This run uses the IHP SG13G2 PDK with a modified .lib file. The gates' delay, capacitance and power values were changed, so the results differ from those of the original IHP SG13G2. The other PDK files (.lef, .gds, wire RC) are unchanged.

[src/rtl/iterative_popcount_if.sv]
// rtl/iterative_popcount_if.sv - word-in / count-out val/rdy bundle for iterative_popcount
// ITER_POPCOUNT_ZEROS_EN adds the mode signal that travels with the input word.
interface iterative_popcount_if #(
   parameter int NBITS = 100
);
   localparam int CNT_W = $clog2(NBITS + 1);

   logic             in_val;
   logic             in_rdy;
   logic [NBITS-1:0] in_;
   logic             out_val;
   logic             out_rdy;
   logic [CNT_W-1:0] out;
`ifdef ITER_POPCOUNT_ZEROS_EN
   logic             mode;

   modport master (
      output in_val, in_, mode, out_rdy,
      input  in_rdy, out_val, out
   );
   modport slave (
      input  in_val, in_, mode, out_rdy,
      output in_rdy, out_val, out
   );
`else
   modport master (
      output in_val, in_, out_rdy,
      input  in_rdy, out_val, out
   );
   modport slave (
      input  in_val, in_, out_rdy,
      output in_rdy, out_val, out
   );
`endif
endinterface

[src/rtl/iterative_popcount.sv]
// rtl/iterative_popcount.sv - multi-cycle popcount, CHUNK bits per cycle, val/rdy in and out
// ITER_POPCOUNT_ZEROS_EN enables counting zero bits of the real NBITS via bus.mode.
module iterative_popcount #(
   parameter int NBITS = 100,
   parameter int CHUNK = 8
) (
   input logic                 clk,
   input logic                 reset,
   iterative_popcount_if.slave bus
);
   localparam int N_ITER = (NBITS + CHUNK - 1) / CHUNK;
   localparam int WORK_W = CHUNK * N_ITER;
   localparam int CNT_W  = $clog2(NBITS + 1);
   localparam int ITER_W = $clog2(N_ITER + 1);

   typedef enum logic [1:0] {IDLE, CALC, DONE} state_t;

   state_t            state_q;
   logic [WORK_W-1:0] work_q;
   logic [CNT_W-1:0]  acc_q;
   logic [CNT_W-1:0]  acc_d;
   logic [CNT_W-1:0]  chunk_pc;
   logic [CNT_W-1:0]  result_d;
   logic [CNT_W-1:0]  out_q;
   logic [ITER_W-1:0] iter_q;
   logic              in_rdy_q;
   logic              out_val_q;
`ifdef ITER_POPCOUNT_ZEROS_EN
   logic              mode_q;
`endif

   always_comb begin
      chunk_pc = '0;
      for (int i = 0; i < CHUNK; i++) begin
         chunk_pc = chunk_pc + CNT_W'(work_q[i]);
      end
      acc_d = acc_q + chunk_pc;
`ifdef ITER_POPCOUNT_ZEROS_EN
      // Zeros are derived from the final ones count so pad bits never contribute.
      result_d = mode_q ? (CNT_W'(NBITS) - acc_d) : acc_d;
`else
      result_d = acc_d;
`endif
   end

   always_ff @(posedge clk) begin
      if (!reset) begin
         state_q   <= IDLE;
         work_q    <= '0;
         acc_q     <= '0;
         iter_q    <= '0;
         in_rdy_q  <= 1'b0;
         out_val_q <= 1'b0;
         out_q     <= '0;
`ifdef ITER_POPCOUNT_ZEROS_EN
         mode_q    <= 1'b0;
`endif
      end else begin
         case (state_q)
            IDLE: begin
               // in_rdy is held low through reset and rises on the first released edge.
               in_rdy_q <= 1'b1;
               if (in_rdy_q && bus.in_val) begin
                  work_q   <= WORK_W'(bus.in_);
                  acc_q    <= '0;
                  iter_q   <= '0;
                  in_rdy_q <= 1'b0;
                  state_q  <= CALC;
`ifdef ITER_POPCOUNT_ZEROS_EN
                  mode_q   <= bus.mode;
`endif
               end
            end
            CALC: begin
               acc_q  <= acc_d;
               work_q <= work_q >> CHUNK;
               iter_q <= iter_q + ITER_W'(1);
               if (iter_q == ITER_W'(N_ITER - 1)) begin
                  state_q   <= DONE;
                  out_val_q <= 1'b1;
                  out_q     <= result_d;
               end
            end
            DONE: begin
               if (bus.out_rdy) begin
                  state_q   <= IDLE;
                  out_val_q <= 1'b0;
                  out_q     <= '0;
                  in_rdy_q  <= 1'b1;
               end
            end
            default: state_q <= IDLE;
         endcase
      end
   end

   assign bus.in_rdy  = in_rdy_q;
   assign bus.out_val = out_val_q;
   assign bus.out     = out_q;
endmodule

[src/flat_wrapper.sv]
// flat-port wrapper written by rule: the top's interface ports become plain ports
module iterative_popcount_flat 
#(
   parameter int NBITS = 100,
   parameter int CHUNK = 8
)
  (clk, reset, bus_in_val, bus_in_, bus_out_rdy, bus_in_rdy, bus_out_val, bus_out);
  iterative_popcount_if #(.NBITS(NBITS)) bus_i ();
  input logic clk;
  input logic reset;
  input wire logic [$bits(bus_i.in_val)-1:0] bus_in_val;
  input wire logic [$bits(bus_i.in_)-1:0] bus_in_;
  input wire logic [$bits(bus_i.out_rdy)-1:0] bus_out_rdy;
  output wire logic [$bits(bus_i.in_rdy)-1:0] bus_in_rdy;
  output wire logic [$bits(bus_i.out_val)-1:0] bus_out_val;
  output wire logic [$bits(bus_i.out)-1:0] bus_out;
  assign bus_i.in_val = bus_in_val;
  assign bus_i.in_ = bus_in_;
  assign bus_i.out_rdy = bus_out_rdy;
  assign bus_in_rdy = bus_i.in_rdy;
  assign bus_out_val = bus_i.out_val;
  assign bus_out = bus_i.out;
  iterative_popcount #(.NBITS(NBITS), .CHUNK(CHUNK)) u_core (.clk(clk), .reset(reset), .bus(bus_i));
endmodule
[config.mk]
export PLATFORM = ihp-sg13g2
export DESIGN_NAME = iterative_popcount_flat
export DESIGN_NICKNAME = d
export VERILOG_FILES = /design/src/rtl/iterative_popcount_if.sv /design/src/rtl/iterative_popcount.sv /design/src/flat_wrapper.sv
export SDC_FILE = /design/constraint.sdc
export NUM_CORES = 1
export LEC_CHECK = 0
export BUFFER_PORTS_ARGS = -buffer_cell sg13g2_buf_1
export CELL_PAD_IN_SITES_DETAIL_PLACEMENT = 0
export CELL_PAD_IN_SITES_GLOBAL_PLACEMENT = 1
export CORE_ASPECT_RATIO = 0.5
export CORE_MARGIN = 20
export CORE_UTILIZATION = 45
export DETAILED_ROUTE_END_ITERATION = 7
export LIB_FILES = /design/modified/sg13g2_stdcell_typ_1p20V_25C.lib
export PLACE_DENSITY = 0.85
export SYNTH_ARGS = -nofsm -noshare
export SYNTH_HDL_FRONTEND = slang
export SYNTH_SLANG_ARGS = --single-unit
[constraint.sdc]
create_clock -name clk -period 3.7 [get_ports clk]
set_input_delay 0.37 -clock clk [delete_from_list [all_inputs] [get_ports clk]]
set_output_delay 0.37 -clock clk [all_outputs]
set_load 0.02 [all_outputs]
[ihp-sg13g2_excerpts/config.mk]
# Excerpt of ihp-sg13g2/config.mk
# A value set with ?= is a default, which the design's own settings replace.
export DONT_USE_CELLS += \
sg13g2_lgcp_1 \
sg13g2_sighold \
sg13g2_slgcp_1 \
sg13g2_dfrbp_2
export IO_PLACER_V ?= Metal2
export IO_PLACER_H ?= Metal3
export CORE_MARGIN ?= 17.5
export PLACE_DENSITY ?= 0.65
export MIN_ROUTING_LAYER    ?= Metal2
export MAX_ROUTING_LAYER    ?= Metal5
[ihp-sg13g2_excerpts/tech.lef]
# Excerpt of ihp-sg13g2/lef/sg13g2_tech.lef
LAYER Metal1
  TYPE ROUTING ;
  DIRECTION HORIZONTAL ;
  PITCH 0.42 ;
  WIDTH 0.16 ;
END Metal1
LAYER Metal2
  TYPE ROUTING ;
  DIRECTION VERTICAL ;
  PITCH 0.48 ;
  WIDTH 0.20 ;
END Metal2
LAYER Metal3
  TYPE ROUTING ;
  DIRECTION HORIZONTAL ;
  PITCH 0.42 ;
  WIDTH 0.20 ;
END Metal3
LAYER Metal4
  TYPE ROUTING ;
  DIRECTION VERTICAL ;
  PITCH 0.48 ;
  WIDTH 0.20 ;
END Metal4
LAYER Metal5
  TYPE ROUTING ;
  DIRECTION HORIZONTAL ;
  PITCH 0.42 ;
  WIDTH 0.20 ;
END Metal5
# Excerpt of ihp-sg13g2/lef/sg13g2_stdcell.lef
SITE CoreSite
  CLASS CORE ;
  SIZE 0.48 BY 3.78 ;
END CoreSite
[ihp-sg13g2_excerpts/setRC.tcl]
# Excerpt of ihp-sg13g2/setRC.tcl
# Resistance in kohm and capacitance in pF, per um of wire. Final timing uses extracted values instead.
set_layer_rc -layer Metal2 -resistance 2.53519E-03 -capacitance 1.69121E-04
set_layer_rc -layer Metal3 -resistance 1.54329E-03 -capacitance 1.82832E-04
set_layer_rc -layer Metal4 -resistance 6.31424E-04 -capacitance 1.66454E-04
set_layer_rc -layer Metal5 -resistance 6.84051E-04 -capacitance 8.57431E-05
set_wire_rc -signal -resistance 2.07259E-03 -capacitance 1.73072E-04
set_wire_rc -clock -resistance 2.48603E-03 -capacitance 1.44812E-04
[ihp-sg13g2_excerpts/modified/cells.lib]
/* modified .lib (not the original values) */
/* An excerpt, not the whole library; the values are the modified ones that the flow read. Cells:
   for some kinds of gate, the type with the most instances after synthesis (run 1). Some cells of
   the worst setup path after layout (run 1) are included. Delay tables are given for some arcs of
   that path, cut to the rows and columns near its slews and loads. Of an arc's conditions, only
   those that set its delay on the path are kept. Further tables are examples, with their first few
   index points only. Everything else is left out. */
/* /design/modified/sg13g2_stdcell_typ_1p20V_25C.lib (modified) */
library (sg13g2_stdcell_typ_1p20V_25C) {
  delay_model : table_lookup;
  capacitive_load_unit (1,pf);
  leakage_power_unit : "1pW";
  time_unit : "1ns";
  voltage_unit : "1V";
  nom_voltage : 1.2;
  power_lut_template (POWER_7x7ds1) {
    variable_1 : input_transition_time;
    variable_2 : total_output_net_capacitance;
  }
  lu_table_template (TIMING_DELAY_7x7ds1) {
    variable_1 : input_net_transition;
    variable_2 : total_output_net_capacitance;
  }
  power_lut_template (passive_POWER_7x1ds1) {
    variable_1 : input_transition_time;
  }
  cell (sg13g2_a21oi_1) {
    area : 9.072;
    cell_leakage_power : 116.767;
    pin (Y) {
      direction : "output";
      function : "!((A1*A2)+B1)";
      max_capacitance : 0.3;
      internal_power () {
        related_pin : "B1";
        rise_power (POWER_7x7ds1) {
          index_1 ("0.0186, 0.0966");
          index_2 ("0.001, 0.0234");
          values ( \
            "0.0024914, 0.00298849", \
            "0.00242536, 0.00271201" \
          );
        }
      }
    }
    pin (A1) {
      direction : "input";
      capacitance : 0.00400851;
    }
    pin (A2) {
      direction : "input";
      capacitance : 0.00405582;
    }
    pin (B1) {
      direction : "input";
      capacitance : 0.00382813;
    }
  }
  cell (sg13g2_a221oi_1) {
    area : 14.5152;
    pin (Y) {
      direction : "output";
      function : "!((A1*A2)+(B1*B2)+C1)";
      max_capacitance : 0.3;
      timing () {
        related_pin : "A2";
        timing_sense : negative_unate;
        timing_type : combinational;
        when : "(A1 * B1 * !B2 * !C1)";
        cell_rise (TIMING_DELAY_7x7ds1) {
          index_1 ("0.0186, 0.0966, 0.174");
          index_2 ("0.001, 0.0234, 0.039");
          values ( \
            "0.170814, 0.458322, 0.655933", \
            "0.214399, 0.503716, 0.701626", \
            "0.244008, 0.53744, 0.735664" \
          );
        }
      }
    }
    pin (A1) {
      direction : "input";
      capacitance : 0.00394551;
    }
    pin (A2) {
      direction : "input";
      capacitance : 0.00399329;
    }
    pin (B1) {
      direction : "input";
      capacitance : 0.00388962;
    }
    pin (B2) {
      direction : "input";
      capacitance : 0.00401738;
    }
    pin (C1) {
      direction : "input";
      capacitance : 0.00379835;
    }
  }
  cell (sg13g2_and2_1) {
    area : 9.072;
    cell_leakage_power : 205.039;
    pin (X) {
      direction : "output";
      function : "(A*B)";
      max_capacitance : 0.3;
      timing () {
        related_pin : "A";
        timing_sense : positive_unate;
        timing_type : combinational;
        cell_rise (TIMING_DELAY_7x7ds1) {
          index_1 ("0.0186, 0.0966");
          index_2 ("0.001, 0.0234");
          values ( \
            "0.0676235, 0.137784", \
            "0.100457, 0.17161" \
          );
        }
      }
    }
    pin (A) {
      direction : "input";
      capacitance : 0.00378841;
    }
    pin (B) {
      direction : "input";
      capacitance : 0.00377882;
    }
  }
  cell (sg13g2_buf_1) {
    area : 7.2576;
    cell_leakage_power : 87.1504;
    pin (X) {
      direction : "output";
      function : "A";
      max_capacitance : 0.3;
    }
    pin (A) {
      direction : "input";
      capacitance : 0.00314611;
    }
  }
  cell (sg13g2_buf_2) {
    area : 9.072;
    pin (X) {
      direction : "output";
      function : "A";
      max_capacitance : 0.6;
      timing () {
        related_pin : "A";
        timing_sense : positive_unate;
        timing_type : combinational;
        cell_rise (TIMING_DELAY_7x7ds1) {
          index_1 ("0.0966, 0.174, 0.3294");
          index_2 ("0.001, 0.0468");
          values ( \
            "0.146808, 0.258615", \
            "0.184841, 0.298974", \
            "0.239883, 0.360656" \
          );
        }
      }
    }
    pin (A) {
      direction : "input";
      capacitance : 0.00364077;
    }
  }
  cell (sg13g2_dfrbpq_1) {
    area : 48.9888;
    cell_leakage_power : 541.147;
    pin (Q) {
      direction : "output";
      function : "IQ";
      max_capacitance : 0.3;
      timing () {
        related_pin : "CLK";
        timing_sense : non_unate;
        timing_type : rising_edge;
        cell_rise (TIMING_DELAY_7x7ds1) {
          index_1 ("0.0186, 0.0966");
          index_2 ("0.0234, 0.039");
          values ( \
            "0.243712, 0.291359", \
            "0.285672, 0.333447" \
          );
        }
      }
    }
    pin (CLK) {
      direction : "input";
      capacitance : 0.00307434;
      internal_power () {
        rise_power (passive_POWER_7x1ds1) {
          index_1 ("0.0186, 0.0966");
          values ( \
            "0.00883744, 0.0085284" \
          );
        }
      }
    }
    pin (D) {
      direction : "input";
      capacitance : 0.00157578;
    }
    pin (RESET_B) {
      direction : "input";
      capacitance : 0.00564619;
    }
    ff (IQ,IQN) {
      clear : "RESET_B'";
      clocked_on : "CLK";
      next_state : "D";
    }
  }
  cell (sg13g2_inv_1) {
    area : 5.4432;
    cell_leakage_power : 92.6147;
    pin (Y) {
      direction : "output";
      function : "!(A)";
      max_capacitance : 0.3;
      timing () {
        related_pin : "A";
        timing_sense : negative_unate;
        timing_type : combinational;
        cell_rise (TIMING_DELAY_7x7ds1) {
          index_1 ("0.0186, 0.0966");
          index_2 ("0.001, 0.0234");
          values ( \
            "0.0232381, 0.0959335", \
            "0.0450117, 0.143938" \
          );
        }
      }
    }
    pin (A) {
      direction : "input";
      capacitance : 0.0040431;
    }
  }
  cell (sg13g2_mux2_1) {
    area : 18.144;
    cell_leakage_power : 357.192;
    pin (X) {
      direction : "output";
      function : "(!S*A0)+(S*A1)";
      max_capacitance : 0.3;
      timing () {
        related_pin : "S";
        timing_sense : negative_unate;
        timing_type : combinational;
        when : "(A0 * !A1)";
        cell_fall (TIMING_DELAY_7x7ds1) {
          index_1 ("0.0966, 0.174");
          index_2 ("0.001, 0.0234, 0.039");
          values ( \
            "0.21327, 0.295116, 0.340065", \
            "0.23965, 0.32135, 0.366483" \
          );
        }
      }
    }
    pin (A0) {
      direction : "input";
      capacitance : 0.00325324;
    }
    pin (A1) {
      direction : "input";
      capacitance : 0.00337499;
    }
    pin (S) {
      direction : "input";
      capacitance : 0.00590886;
    }
  }
  cell (sg13g2_nand2_1) {
    area : 7.2576;
    cell_leakage_power : 116.181;
    pin (Y) {
      direction : "output";
      function : "!(A*B)";
      max_capacitance : 0.3;
      internal_power () {
        related_pin : "B";
        rise_power (POWER_7x7ds1) {
          index_1 ("0.0186, 0.0966, 0.174");
          index_2 ("0.001, 0.0234");
          values ( \
            "0.00283886, 0.00305358", \
            "0.00261685, 0.00285547", \
            "0.00278616, 0.00276572" \
          );
        }
      }
    }
    pin (A) {
      direction : "input";
      capacitance : 0.00334768;
    }
    pin (B) {
      direction : "input";
      capacitance : 0.00345462;
    }
  }
  cell (sg13g2_nand4_1) {
    area : 10.8864;
    pin (Y) {
      direction : "output";
      function : "!(A*B*C*D)";
      max_capacitance : 0.3;
      timing () {
        related_pin : "D";
        timing_sense : negative_unate;
        timing_type : combinational;
        cell_fall (TIMING_DELAY_7x7ds1) {
          index_1 ("0.0966, 0.174, 0.3294");
          index_2 ("0.001, 0.0234, 0.039");
          values ( \
            "0.103354, 0.275486, 0.39225", \
            "0.120175, 0.297764, 0.41504", \
            "0.144865, 0.336314, 0.456539" \
          );
        }
      }
    }
    pin (A) {
      direction : "input";
      capacitance : 0.00333039;
    }
    pin (B) {
      direction : "input";
      capacitance : 0.00349199;
    }
    pin (C) {
      direction : "input";
      capacitance : 0.00351372;
    }
    pin (D) {
      direction : "input";
      capacitance : 0.00347923;
    }
  }
  cell (sg13g2_nor2_1) {
    area : 7.2576;
    cell_leakage_power : 85.4112;
    pin (Y) {
      direction : "output";
      function : "!(A+B)";
      max_capacitance : 0.3;
      timing () {
        related_pin : "B";
        timing_sense : negative_unate;
        timing_type : combinational;
        cell_rise (TIMING_DELAY_7x7ds1) {
          index_1 ("0.0966, 0.174");
          index_2 ("0.001, 0.0234, 0.039");
          values ( \
            "0.0898102, 0.31291, 0.451807", \
            "0.108838, 0.364131, 0.505011" \
          );
        }
      }
    }
    pin (A) {
      direction : "input";
      capacitance : 0.00328393;
    }
    pin (B) {
      direction : "input";
      capacitance : 0.00315258;
    }
  }
  cell (sg13g2_o21ai_1) {
    area : 9.072;
    cell_leakage_power : 145.636;
    pin (Y) {
      direction : "output";
      function : "!((A1+A2)*B1)";
      max_capacitance : 0.3;
      timing () {
        related_pin : "B1";
        timing_sense : negative_unate;
        timing_type : combinational;
        when : "(!A1 * A2)";
        cell_rise (TIMING_DELAY_7x7ds1) {
          index_1 ("0.0186, 0.0966, 0.174");
          index_2 ("0.001, 0.0234, 0.039");
          values ( \
            "0.0424623, 0.168258, 0.252965", \
            "0.080987, 0.238555, 0.325103", \
            "0.10127, 0.297189, 0.390827" \
          );
        }
      }
    }
    pin (A1) {
      direction : "input";
      capacitance : 0.00441673;
    }
    pin (A2) {
      direction : "input";
      capacitance : 0.00437619;
    }
    pin (B1) {
      direction : "input";
      capacitance : 0.00420462;
    }
  }
  cell (sg13g2_or2_1) {
    area : 9.072;
    cell_leakage_power : 194.173;
    pin (X) {
      direction : "output";
      function : "(A+B)";
      max_capacitance : 0.3;
      timing () {
        related_pin : "A";
        timing_sense : positive_unate;
        timing_type : combinational;
        cell_rise (TIMING_DELAY_7x7ds1) {
          index_1 ("0.0186, 0.0966, 0.174");
          index_2 ("0.001, 0.0234, 0.039");
          values ( \
            "0.065949, 0.143139, 0.193956", \
            "0.109431, 0.187233, 0.238111", \
            "0.137471, 0.216291, 0.267122" \
          );
        }
      }
    }
    pin (A) {
      direction : "input";
      capacitance : 0.00261688;
    }
    pin (B) {
      direction : "input";
      capacitance : 0.00243495;
    }
  }
  cell (sg13g2_tiehi) {
    area : 7.2576;
    cell_leakage_power : 47.0335;
    pin (L_HI) {
      direction : "output";
      function : "1";
    }
  }
  cell (sg13g2_xnor2_1) {
    area : 14.5152;
    cell_leakage_power : 245.406;
    pin (Y) {
      direction : "output";
      function : "!(A^B)";
      max_capacitance : 0.3;
    }
    pin (A) {
      direction : "input";
      capacitance : 0.00837647;
    }
    pin (B) {
      direction : "input";
      capacitance : 0.00758158;
    }
  }
  cell (sg13g2_xor2_1) {
    area : 14.5152;
    pin (X) {
      direction : "output";
      function : "(A^B)";
      max_capacitance : 0.3;
      timing () {
        related_pin : "A";
        timing_sense : positive_unate;
        timing_type : combinational;
        when : "!B";
        cell_rise (TIMING_DELAY_7x7ds1) {
          index_1 ("0.0966, 0.174");
          index_2 ("0.001, 0.0234, 0.039");
          values ( \
            "0.144574, 0.321633, 0.44223", \
            "0.177704, 0.353922, 0.474283" \
          );
        }
      }
    }
    pin (A) {
      direction : "input";
      capacitance : 0.00856045;
    }
    pin (B) {
      direction : "input";
      capacitance : 0.00765206;
    }
  }
}
The following results are with the modified .lib, not the original.
== Use of the excerpt's cells after synthesis (run 1) ==
{| class="wikitable"
|+ Instances and area
! library cell !! number !! total area (sq um)
|-
| nand2_1 || 203 || 1,473.3
|-
| a21oi_1 || 202 || 1,832.5
|-
| dfrbpq_1 || 122 || 5,976.6
|-
| nor2_1 || 121 || 878.2
|-
| buf_1 || 63 || 457.2
|-
| o21ai_1 || 23 || 208.7
|-
| inv_1 || 16 || 87.1
|-
| xnor2_1 || 14 || 203.2
|-
| nand4_1 || 9 || 98.0
|-
| and2_1 || 9 || 81.6
|-
| xor2_1 || 6 || 87.1
|-
| or2_1 || 6 || 54.4
|-
| a221oi_1 || 3 || 43.5
|-
| mux2_1 || 2 || 36.3
|-
| buf_2 || 2 || 18.1
|-
| tiehi || 1 || 7.3
|-
| types not in the excerpt (18) || 71 || 812.3
|-
| total || 873 || 12,355.5
|}

== Slew, load and delay along the final worst setup path (run 1) ==
Extracted parasitics: loads include the wires, and delays are computed at the effective capacitance, not at the whole load.

* Path kind: register -> register
* Clock arrival at the launching flip-flop: 0.7076 ns

{| class="wikitable"
|+ Arc by arc
! library cell !! pins !! transitions !! input wire delay (ns) !! input transition (ns) !! fanout !! output load (pF) !! arc delay (ns) !! output arrival (ns)
|-
| dfrbpq_1 || CLK->Q || rise->rise || 0.0000 || 0.0398 || 7 || 0.0376 || 0.2983 || 1.0058
|-
| xor2_1 || A->X || rise->rise || 0.0005 || 0.1735 || 2 || 0.0152 || 0.2893 || 1.2956
|-
| xnor2_1 || A->Y || rise->fall || 0.0002 || 0.2096 || 6 || 0.0332 || 0.3563 || 1.6520
|-
| buf_1 || A->X || fall->fall || 0.0006 || 0.2901 || 6 || 0.0313 || 0.3207 || 1.9734
|-
| nor2_1 || B->Y || fall->rise || 0.0002 || 0.1646 || 1 || 0.0080 || 0.1853 || 2.1589
|-
| a22oi_1 || A2->Y || rise->fall || 0.0001 || 0.1586 || 1 || 0.0075 || 0.1836 || 2.3425
|-
| a221oi_1 || A2->Y || fall->rise || 0.0001 || 0.1318 || 1 || 0.0084 || 0.3234 || 2.6660
|-
| nand4_1 || D->Y || rise->fall || 0.0001 || 0.2517 || 6 || 0.0364 || 0.4159 || 3.0821
|-
| a221oi_1 || B1->Y || fall->rise || 0.0006 || 0.4011 || 1 || 0.0044 || 0.3098 || 3.3925
|-
| buf_2 || A->X || rise->rise || 0.0000 || 0.2230 || 4 || 0.0326 || 0.2819 || 3.6744
|-
| mux2_1 || S->X || rise->fall || 0.0008 || 0.1255 || 1 || 0.0055 || 0.2396 || 3.9148
|-
| o21ai_1 || B1->Y || fall->rise || 0.0000 || 0.0522 || 1 || 0.0032 || 0.0726 || 3.9875
|}

* Arrival: 3.9875 ns
* Required time: 4.2580 ns
* Slack: 0.2705 ns

The following results are with the modified .lib, not the original.
==> results of run 1 <==
layout make-up:
cell class              instances  area share (%)
clock buffers                  55            9.74
inverters                      16           0.548
multi-input cells             664            35.8
flip-flops and latches        122            37.6
tie cells                     122            5.57
repair buffers                220            10.7
cells by family after synthesis:
kind of cell / count (synthesis) / synth area share [%]
buf+inv: 86 / 5.54
mux: 2 / 0.294
simple gates: 394 / 24.7
flops: 122 / 48.4
xor+xnor: 20 / 2.35
compound gates: 248 / 18.7
other cells: 1 / 0.0587
state kept, by name (all words and copies together) (netlist names):
signal	cells
u_core.work_q	100
u_core.acc_q	7
u_core.bus.out	7
u_core.iter_q	4
u_core.state_q	2
u_core.bus.in_rdy	1
u_core.bus.out_val	1
path summary, 6_finish.rpt:
path	from	depth (start not counted)	slack, ns	to
worst max-delay path	u_core.work_q[0]	11	0.27	u_core.acc_q[5]
worst min-delay path	bus_in_[42]	5	0.05	u_core.work_q[42]
worst min register to register	u_core.bus.out[6]	2	0.34	u_core.bus.out[6]
worst max register to register	u_core.work_q[0]	11	0.27	u_core.acc_q[5]
what timing repair did:
action	CTS	global route
endpoints found under the hold margin	8	0
setup buffers	0	2
hold buffers	8	0
endpoints found under the setup margin	0	5
power by group through the flow:
stage / clock (mW) / combinational, mW / sequential, mW
after global routing: 1.77 / 0.437 / 1.55
after global placement: 0 / 0.371 / 1.56
after floorplan: 0 / 0.288 / 1.55
after detailed placement: 0 / 0.378 / 1.57
final: 1.69 / 0.385 / 1.55
after CTS: 1.71 / 0.385 / 1.55
worst register-to-register path, stage by stage, from the launching register on:
cell      delay [ns]
dfrbpq_1        0.30
xor2_1          0.29
xnor2_1         0.36
buf_1           0.32
nor2_1          0.19
a22oi_1         0.18
a221oi_1        0.32
nand4_1         0.42
a221oi_1        0.31
buf_2           0.28
mux2_1          0.24
o21ai_1         0.07
cells in the final DEF (no fill, tap or decap), drive strengths merged:
master / n
nand3: 13
dlygate4sd3: 8
nor2b: 2
nor4: 2
nand4: 9
mux2: 2
or3: 1
and3: 3
and2: 9
a21oi: 203
inv: 16
dfrbpq: 122
nor3: 11
xnor2: 14
and4: 1
or2: 6
tiehi: 122
xor2: 6
a21o: 4
nand2b: 6
nand2: 204
o21ai: 23
a22oi: 15
a221oi: 3
nor2: 123
nand3b: 3
or4: 1
buf: 267
through the flow:
step	cell area [µm²]	hold WS [ns]	utilization, %	total power, mW
floorplan	13200	0.348	-	1.84
global placement	14200	0.327	53.5	1.93
detailed placement	14200	0.337	53.5	1.94
CTS	15900	0.0156	59.9	3.64
global route	15900	0.0305	59.9	3.76
finish	15900	0.0486	59.9	3.62
layer usage:
layer / up-vias / wire, µm
Metal5: - / 0
Metal3: 93 / 10300
Metal2: 2791 / 14500
Metal4: 0 / 520
Metal1: 3536 / -
==> results by group, run 1 <==
Final layout
  • Ratio of cells with drive above 1 in the final layout: 4.92%
  • Count of antenna diodes in the layout: 0
  • Register area: roughly 6000 µm²
  • Area of the multi-input gates: 5690 µm²
  • Fillcell total: between 1000 and 1500
  • Number of nets in the final layout: between 1000 and 1500
  • Layout overhead on the synthesized area: 28.6%
  • Final std cells w/o fill: 1199

STA
  • Slew Limit Headroom: between 70% and 80%
  • Post-layout worst setup margin: roughly 0.27 ns
  • Worst clock skew on the final layout: around 0.011 ns
  • Setup repair after global routing missed its margin: false
  • Total of endpoints with negative setup slack in the final report: 0
  • Period Utilization, post-route: around 90%
  • Total negative setup slack: 0 ns
  • Maximum achievable frequency: 292 MHz
  • Final critical delay including setup and external delays: approximately 3.4 ns
  • Max-fanout violation count: 1
  • Slew of the pin with the lowest slew margin: ~0.54 ns
  • Total count of max-transition violations in the final report: 0
  • Final count of hold timing violations: 0

Worst setup path
  • Most frequent cell on the critical path: a221oi_1
  • CP delay by family, top: compound AO/OA/AOI/OAI gates
  • Data arrival time at the worst-slack endpoint: approximately 4 ns
  • Required time at the endpoint of the critical path: about 4.3 ns
  • Startpoint class of the critical path: flop
  • Critical path peak fanout: 7
  • Crit path buffers/inverters: 2
  • Worst setup path class: reg2reg
  • Type of destination of the critical path: flop
  • Largest stage delay on the critical path: 0.42 ns
  • Cell-by-cell trace of the critical path: xor2_1 -> xnor2_1 -> buf_1 -> nor2_1 -> a22oi_1 -> a221oi_1 -> nand4_1 -> a221oi_1 -> buf_2 -> mux2_1 -> o21ai_1
  • Slowest cell on the critical path: nand4_1

Yosys
  • Fraction of post-synthesis cell area in the top cell type by area: between 40% and 50%
  • Post-synthesis cell type count: 34
  • Number of instances in the synthesized netlist: about 870
  • Mean cell area of the mapped netlist: 14.2 µm²
  • Mapped cell area: 12400 µm²
  • Most frequent cell after synthesis: nand2_1
  • Biggest area contributors in the synthesized netlist: dfrbpq_1, a21oi_1, nand2_1, nor2_1, buf_1
  • Yosys warning total: 1
  • Largest area contributor in the synthesized netlist: dfrbpq_1
  • Cell types with the highest counts after synthesis: nand2_1, a21oi_1, dfrbpq_1
  • Proportion of synthesized chip area in sequential cells: 48.4%
  • Top_reg_cell synth: dfrbpq_1
  • Seq cells post-synth: around 120

Status
  • Outcome: finished, violations left
  • Violated checks: fanout limit

Detailed routing
  • Total via count after detailed routing: 6420
  • Pre-antenna DRT Iters: 4
  • Via-per-instance ratio: between 5 and 6
  • Antenna-violating nets left: 0
  • Total Routed Length: between 20000 and 30000 µm
  • Post-DR wirelength/cell: ~21 µm
  • DRC errors left: 0
  • Initial DRC Count: 270

Clocking
  • CTS sink count: roughly 120
  • Clock tree from TritonCTS: done
  • Number of H-tree levels: 5
  • Number of buffers created by CTS: 49
  • Reg clk slew, reported paths: approximately 0.04 ns
  • Maximum buffer depth of the clock tree: 3
  • Clk root buf: buf_8
  • Clock latency on the worst-skew pair: 0.72 ns
  • Number of instances resized during post-cts repair: 0

Global route
  • Global routing usage on Metal2: between 20% and 30%
  • Aggregate global-route resource usage: about 8%
  • Metal4 track demand over resource: less than 1%
  • Global Route Metal3 Usage: between 10% and 20%
  • Overflow after GRT: 0
  • Global-route wire length before repair: between 40000 and 50000 µm
  • Number of global-route vias before repair: approximately 6800
  • Largest net degree at the start of global routing: 17
  • Global-route layer with the greatest usage: Metal2
  • Number of antenna violations at the first check in global routing: 0

Power
  • Part of the total power dissipated in sequential elements: 42.8%
  • Lkg Pwr: ~640 nW
  • Fraction of power consumed by combinational cells: a little over a tenth
  • Clock share of power: a little under half
  • Max IR drop VDD: about 3700 µV
  • Pwr per Cell Area: 228 nW/µm²
  • Net switching power of the design: just over 0.9 mW
  • Net switching fraction of the power: 25.1%
  • Internal portion of total power: between 2 and 3 mW

Die
  • Boundary Pins: about 110
  • Row Count: 30
  • Initial Util: between 40% and 50%
  • Core Footprint: between 20000 and 30000 µm²
  • Chip Width: between 200 and 300 µm
  • # Taps: 0
  • Die area: between 40000 and 50000 µm²
  • Vertical extent of the die: 157 µm

Placed design
  • Routability congestion estimate from global placement: about 0.50
  • Pre-CTS setup slack: ~0.14 ns
  • Number of instances in the placed design: 1134
  • Number of buffers added on ports: between 100 and 150
  • Detail Placement HPWL: approximately 20000 µm

Flow run
  • Total of max-cap violations: 0

Min path
  • Class of the tightest hold or removal check: in2reg
(Power assumes the default switching activity.)
==> run 2, diff against run 1 <==
--- a/config.mk
+++ b/config.mk
@@ -14,6 +14,7 @@
 export DETAILED_ROUTE_END_ITERATION = 7
 export LIB_FILES = /design/modified/sg13g2_stdcell_typ_1p20V_25C.lib
 export PLACE_DENSITY = 0.85
+export REMOVE_ABC_BUFFERS = 1
 export SYNTH_ARGS = -nofsm -noshare
 export SYNTH_HDL_FRONTEND = slang
 export SYNTH_SLANG_ARGS = --single-unit
The following results are with the modified .lib, not the original.
==> run 2 against run 1 <==
The flow still finishes with violations (fanout limit). Global-route usage fell by 0.35 points. Via count shrank 1.1%. Critical endpoint unchanged. Clock power about the same. Total power rose by 0.31%. Maximum frequency down 0.31%. Register-to-register slack is essentially flat. Clock skew shrank 0.0023 ns. Cell count increased by 0.25%. Largest power group unchanged. Flip-flop and latch count is the same. Count of clock-buffer cells in the layout is the same.
==> results by group, run 2 (synthesis gave the netlist of run 1 again) <==
Die
  • Core Footprint: 26500 µm² (unchanged)
  • Die area: 43100 µm² (unchanged)
  • # Taps: 0 (unchanged)
  • Initial Util: 46.6% (unchanged)
  • Row Count: 30 (unchanged)
  • Vertical extent of the die: 157 µm (unchanged)
  • Chip Width: 274 µm (unchanged)
  • Boundary Pins: 113 (unchanged)

Final layout
  • Reg with most FFs: u_core.work_q
  • Fillcell total: 1463 (-1.4%)
  • Most frequent standard cell in the layout excluding fill and tap cells: buf_1
  • Number of nets in the final layout: 1302 (+0.23%)
  • Count of antenna diodes in the layout: 0 (unchanged)
  • Layout overhead on the synthesized area: 29.1%
  • Ratio of cells with drive above 1 in the final layout: 5.49% (+0.57 points)
  • Commonest cells after routing, fill and taps aside: buf_1, nand2_1, a21oi_1
  • Area of the multi-input gates: 5690 µm² (unchanged)
  • Max FFs per register: 100 (unchanged)
  • Register area: 5980 µm² (unchanged)
  • Share of the core filled with cells in the final layout: 60.2% (+0.25 points)

Global route
  • Aggregate global-route resource usage: 7.52% (-0.35 points)
  • Overflow after GRT: 0 (unchanged)
  • Number of antenna violations at the first check in global routing: 0 (unchanged)
  • Largest net degree at the start of global routing: 17 (unchanged)
  • Number of global-route vias before repair: 6470 (-4.4%)
  • Global-route wire length before repair: 39600 µm (-4.1%)

Worst setup path
  • Cell-by-cell trace of the critical path: xor2_1 -> xnor2_1 -> buf_1 -> xnor2_1 -> nor3_1 -> a221oi_1 -> nand4_1 -> a221oi_1 -> buf_2 -> mux2_1 -> o21ai_1
  • Crit path buffers/inverters: 2 (unchanged)
  • Critical path peak fanout: 7 (unchanged)
  • Type of destination of the critical path: flop
  • Startpoint class of the critical path: flop
  • CP delay by family, top: XOR/XNOR gates
  • Largest stage delay on the critical path: 0.41 ns (about the same)
  • Data arrival time at the worst-slack endpoint: 4.00 ns (about the same)
  • Worst setup path class: reg2reg
  • Required time at the endpoint of the critical path: 4.26 ns (about the same)
  • Slowest cell on the critical path: nand4_1

Detailed routing
  • Pre-antenna DRT Iters: 4 (unchanged)
  • Post-DR wirelength/cell: 20.3 µm (-3.8%)
  • DRC errors left: 0 (unchanged)
  • Initial DRC Count: 281 (+4.1%)
  • Antenna-violating nets left: 0 (unchanged)
  • Total Routed Length: 24500 µm (-3.6%)
  • Total via count after detailed routing: 6350 (-1.1%)
  • Via-per-instance ratio: 5.28 (-1.3%)

Clocking
  • Clock latency on the worst-skew pair: 0.71 ns (about the same)
  • Reg clk slew, reported paths: 0.04 ns (about the same)
  • CTS sink count: 122 (unchanged)
  • Maximum buffer depth of the clock tree: 3 (unchanged)
  • Clock tree from TritonCTS: done
  • Clk root buf: buf_8
  • Number of H-tree levels: 5 (unchanged)
  • Number of buffers created by CTS: 49 (unchanged)

STA
  • Slew of the pin with the lowest slew margin: 1.01 ns (+0.467 ns)
  • Maximum achievable frequency: 291 MHz (-0.31%)
  • Final count of hold timing violations: 0 (unchanged)
  • Final critical delay including setup and external delays: 3.44 ns (+0.0105 ns)
  • Max-fanout violation count: 1 (unchanged)
  • Setup repair after global routing missed its margin: false
  • Total of endpoints with negative setup slack in the final report: 0 (unchanged)
  • Worst clock skew on the final layout: 0.00880 ns (-0.00226 ns)
  • Total count of max-transition violations in the final report: 0 (unchanged)
  • Period Utilization, post-route: 93.0% (+0.28 points)
  • Slew Limit Headroom: 59.8% (-19 points)

Power
  • Pwr per Cell Area: 228 nW/µm² (-0.11%)
  • Internal portion of total power: 2.71 mW (+0.14%)
  • Max IR drop VDD: 4300 µV (+15%)
  • Clock share of power: 46.6% (about the same)
  • Part of the total power dissipated in sequential elements: 42.6% (-0.2 points)
  • Lkg Pwr: 640 nW (+0.24%)
  • Total power of the final layout: 3.63 mW (+0.31%)
  • Net switching fraction of the power: 25.3% (+0.13 points)
  • Net switching power of the design: 0.917 mW (+0.82%)
  • Fraction of power consumed by combinational cells: 10.8% (+0.2 points)

Status
  • Outcome: finished, violations left
  • Violated checks: fanout limit

Placed design
  • Detail Placement HPWL: 18800 µm (-4.7%)
  • Routability congestion estimate from global placement: 0.498 (+0.34%)
  • Number of buffers added on ports: 112 (unchanged)

Flow run
  • Total of max-cap violations: 0 (unchanged)

Min path
  • Class of the tightest hold or removal check: in2reg
run 2: changes by cell type in the layout (fill, tap and decap cells not counted):
cell           previous run  this run
buf_1                   212       207
dlygate4sd3_1             8         9
buf_4                     1         0
buf_8                    34        36
buf_2                     4        10
run 2: repair_timing:
action / in CTS / in global routing
setup buffers: 0 / 2
setup endpoints to repair: 0 / 4
gates resized for setup: 0 / 0
endpoints found under the hold margin: 10 / 0
hold buffers: 9 / 0
run 2: layout make-up:
| cell class | count | share of cell area (%) |
|---|---|---|
| Clock buffer | 55 | 9.70 |
| Timing Repair Buffer | 223 | 11.1 |
| Inverter | 16 | 0.546 |
| Tie cell | 122 | 5.55 |
| Sequential cell | 122 | 37.5 |
| Multi-Input combinational cell | 664 | 35.7 |
run 2: routing by layer:
layer	vias up	global-route usage [%]	routed length, µm
Metal5	-	0	0
Metal4	0	0.0312	326
Metal3	89	10.6	9310
Metal2	2724	20.8	14800
Metal1	3537	-	-
run 2: power by group through the flow:
stage | clock network [mW] | registers [mW] | logic [mW]
2_1_floorplan | 0 | 1.56 | 0.317
3_3_place_gp | 0 | 1.56 | 0.375
3_5_place_dp | 0 | 1.56 | 0.384
4_1_cts | 1.71 | 1.55 | 0.392
5_1_grt | 1.78 | 1.55 | 0.441
6_report | 1.69 | 1.55 | 0.392
run 2: worst reg2reg max path: stages, from the launching register on:
cell and delay [ns]:
dfrbpq_1 0.28, xor2_1 0.28, xnor2_1 0.33, buf_1 0.40, xnor2_1 0.21, nor3_1 0.12
a221oi_1 0.28, nand4_1 0.41, a221oi_1 0.38, buf_2 0.29, mux2_1 0.24, o21ai_1 0.07
run 2: path summary, 6_finish.rpt:
check,startpoint,endpoint,slack (ns),depth (start not counted)
worst min-delay path,bus_in_[5],u_core.work_q[5],0.04,5
worst max-delay path,u_core.work_q[0],u_core.acc_q[5],0.26,11
worst max register to register,u_core.work_q[0],u_core.acc_q[5],0.26,11
worst min register to register,u_core.bus.out[6],u_core.bus.out[6],0.33,2
run 2: per-stage QoR:
step	setup WS [ns]	instance area [µm²]	std cells	TNS, ns	hold WS, ns
after global routing	0.0928	16000	1202	0	0.0140
final	0.260	16000	1202	0	0.0401
after floorplan	-1.22	12600	924	-100.03	0.348
after global placement	0.350	14200	1136	0	0.329
after CTS	0.192	15900	1200	0	0.0123
after detailed placement	0.231	14200	1136	0	0.331
==> run 3, diff against run 2 <==
--- a/config.mk
+++ b/config.mk
@@ -11,6 +11,7 @@
 export CORE_ASPECT_RATIO = 0.5
 export CORE_MARGIN = 20
 export CORE_UTILIZATION = 45
+export CTS_BUF_LIST = sg13g2_buf_2
 export DETAILED_ROUTE_END_ITERATION = 7
 export LIB_FILES = /design/modified/sg13g2_stdcell_typ_1p20V_25C.lib
 export PLACE_DENSITY = 0.85
The following results are with the modified .lib, not the original.
==> run 3 against run 2 <==
The flow still finishes with violations (fanout limit). First-iteration DRC count grew 27%. Sequential share of layout area decreased by 1.0 points. Combinational power grew 13%. Total power shrank 28%. Worst hold slack improved by 0.0067 ns. Global-route usage is 0.45 points higher. Utilization increased by 1.6 points. Worst setup slack worse by 0.056 ns. Critical endpoint unchanged. Die area did not move.
==> results by group, run 3 (synthesis gave the netlist of run 1 again) <==
Clocking
  • Clock tree from TritonCTS: done
  • Clk root buf: buf_2
  • CTS sink count: 122 (unchanged)
  • Number of buffers created by CTS: 49 (unchanged)
  • Reg clk slew, reported paths: 0.09 ns (+0.05 ns)
  • Maximum buffer depth of the clock tree: 3 (unchanged)
  • Number of H-tree levels: 5 (unchanged)
  • Clock latency on the worst-skew pair: 0.79 ns (+0.08 ns)
  • Number of instances resized during post-cts repair: 0 (unchanged)

STA
  • Maximum achievable frequency: 286 MHz (-1.6%)
  • Max-fanout violation count: 1 (unchanged)
  • Slew Limit Headroom: 59.7% (-0.17 points)
  • Total of endpoints with negative setup slack in the final report: 0 (unchanged)
  • Minimum hold slack: 0.0468 ns (+0.00671 ns)
  • Worst clock skew on the final layout: 0.0325 ns (+0.0237 ns)
  • Final critical delay including setup and external delays: 3.50 ns (+0.0561 ns)
  • Slew of the pin with the lowest slew margin: 1.01 ns (+0.00436 ns)
  • Final count of hold timing violations: 0 (unchanged)
  • Period Utilization, post-route: 94.5% (+1.5 points)
  • Total count of max-transition violations in the final report: 0 (unchanged)

Global route
  • Number of global-route vias before repair: 6741 (+4.2%)
  • Number of antenna violations at the first check in global routing: 0 (unchanged)
  • Largest net degree at the start of global routing: 17 (unchanged)
  • Aggregate global-route resource usage: 7.97% (+0.45 points)
  • Overflow after GRT: 0 (unchanged)
  • Global-route wire length before repair: 41400 µm (+4.7%)

Final layout
  • Final Instance Area: 16400 µm² (+2.7%)
  • Number of nets in the final layout: 1393 (+7.0%)
  • Register area: 5980 µm² (unchanged)
  • Commonest cells after routing, fill and taps aside: nand2_1, a21oi_1, buf_1
  • Count of antenna diodes in the layout: 0 (unchanged)
  • Area of the multi-input gates: 5690 µm² (unchanged)
  • Max FFs per register: 100 (unchanged)
  • Layout overhead on the synthesized area: 32.6%
  • Fillcell total: 1453 (-0.68%)
  • Ratio of cells with drive above 1 in the final layout: 5.57% (+0.078 points)
  • Most frequent standard cell in the layout excluding fill and tap cells: nand2_1
  • Share of the core filled with cells in the final layout: 61.8% (+1.6 points)
  • Reg with most FFs: u_core.work_q

Worst setup path
  • Required time at the endpoint of the critical path: 4.31 ns (+0.05 ns)
  • Critical path peak fanout: 7 (unchanged)
  • Slack of the worst reg-to-reg path: 0.20 ns (-0.06 ns)
  • Data arrival time at the worst-slack endpoint: 4.10 ns (+0.10 ns)
  • Startpoint class of the critical path: flop
  • Worst setup path class: reg2reg
  • Type of destination of the critical path: flop

Detailed routing
  • Post-DR wirelength/cell: 20.2 µm (-0.70%)
  • Initial DRC Count: 356 (+27%)
  • Total Routed Length: 26100 µm (+6.8%)
  • Antenna-violating nets left: 0 (unchanged)
  • Via-per-instance ratio: 5.26 (-0.52%)
  • Pre-antenna DRT Iters: 4 (unchanged)
  • DRC errors left: 0 (unchanged)
  • Total via count after detailed routing: 6795 (+7.0%)

Power
  • Net switching power of the design: 0.696 mW (-24%)
  • Clock share of power: 24.1% (-23 points)
  • Net switching fraction of the power: 26.8% (+1.6 points)
  • Fraction of power consumed by combinational cells: 17.1% (+6.3 points)
  • Total power of the final layout: 2.60 mW (-28%)
  • Max IR drop VDD: 2540 µV (-41%)
  • Lkg Pwr: 614 nW (-4.0%)
  • Part of the total power dissipated in sequential elements: 58.9% (+16 points)
  • Internal portion of total power: 1.90 mW (-30%)
  • Pwr per Cell Area: 158 nW/µm² (-30%)

Placed design
  • Cell area reported after detailed placement: 14200 µm² (unchanged)
  • Routability congestion estimate from global placement: 0.498 (unchanged)
  • Detail Placement HPWL: 18800 µm (unchanged)
  • Number of buffers added on ports: 112 (unchanged)

Die
  • Initial Util: 46.6% (unchanged)
  • Boundary Pins: 113 (unchanged)
  • Vertical extent of the die: 157 µm (unchanged)
  • Chip Width: 274 µm (unchanged)
  • Die area: 43100 µm² (unchanged)
  • Row Count: 30 (unchanged)
  • Core Footprint: 26500 µm² (unchanged)
  • # Taps: 0 (unchanged)

Min path
  • Class of the tightest hold or removal check: in2reg

Status
  • Violated checks: fanout limit
  • Outcome: finished, violations left

Flow run
  • Total of max-cap violations: 0 (unchanged)
-- run 3: cell count changes in the layout (fill, tap and decap cells not counted), sizes merged --
cell / change
dlygate4sd3: +91
-- run 3: stage by stage --
stage,instances,worst slack (ns),TNS (ns)
after detailed placement,1136,0.231,0
after global placement,1136,0.350,0
after CTS,1283,0.161,0
final,1293,0.204,0
after floorplan,924,-1.22,-100.03
after global routing,1293,-0.0211,-0.0331
-- run 3: path summary, 6_finish.rpt --
kind / startpoint / endpoint / depth (start not counted)
setup reg to reg: u_core.work_q[0] / u_core.acc_q[5] / 11
hold reg to reg: u_core.bus.out[6] / u_core.bus.out[6] / 2
hold / removal: bus_in_[62] / u_core.work_q[62] / 5
setup / recovery: u_core.work_q[0] / u_core.acc_q[5] / 11
-- run 3: power by group through the flow --
stage | clock, mW | sequential, mW | combinational [mW]
after global placement | 0 | 1.56 | 0.375
after floorplan | 0 | 1.56 | 0.317
final | 0.625 | 1.53 | 0.443
after CTS | 0.640 | 1.53 | 0.436
after global routing | 0.705 | 1.53 | 0.495
after detailed placement | 0 | 1.56 | 0.384
-- run 3: timing repair --
action                                  4_1_cts  5_1_grt
endpoints found under the hold margin        93        8
endpoints found under the setup margin        0        5
setup buffers                                 0        2
hold buffers                                 92        8
-- run 3: cell type report --
cell class	instances	area share, %
flip-flops and latches	122	36.5
inverters	16	0.531
clock buffers	55	3.04
multi-input cells	664	34.7
tie cells	122	5.40
repair buffers	314	19.8
-- run 3: critical path: stages, from the launching register on --
cell      delay [ns]
dfrbpq_1        0.31
xor2_1          0.28
xnor2_1         0.33
buf_1           0.39
xnor2_1         0.20
nor3_1          0.11
a221oi_1        0.28
nand4_1         0.41
a221oi_1        0.39
buf_2           0.30
mux2_1          0.24
o21ai_1         0.07
-- run 3: per-layer routing --
metal   track usage [%]  vias up  wire length, µm
Metal5                0        -                0
Metal4            0.167        0              938
Metal3             10.8      167             9630
Metal2             22.5     2921            15500
Metal1                -     3707                -
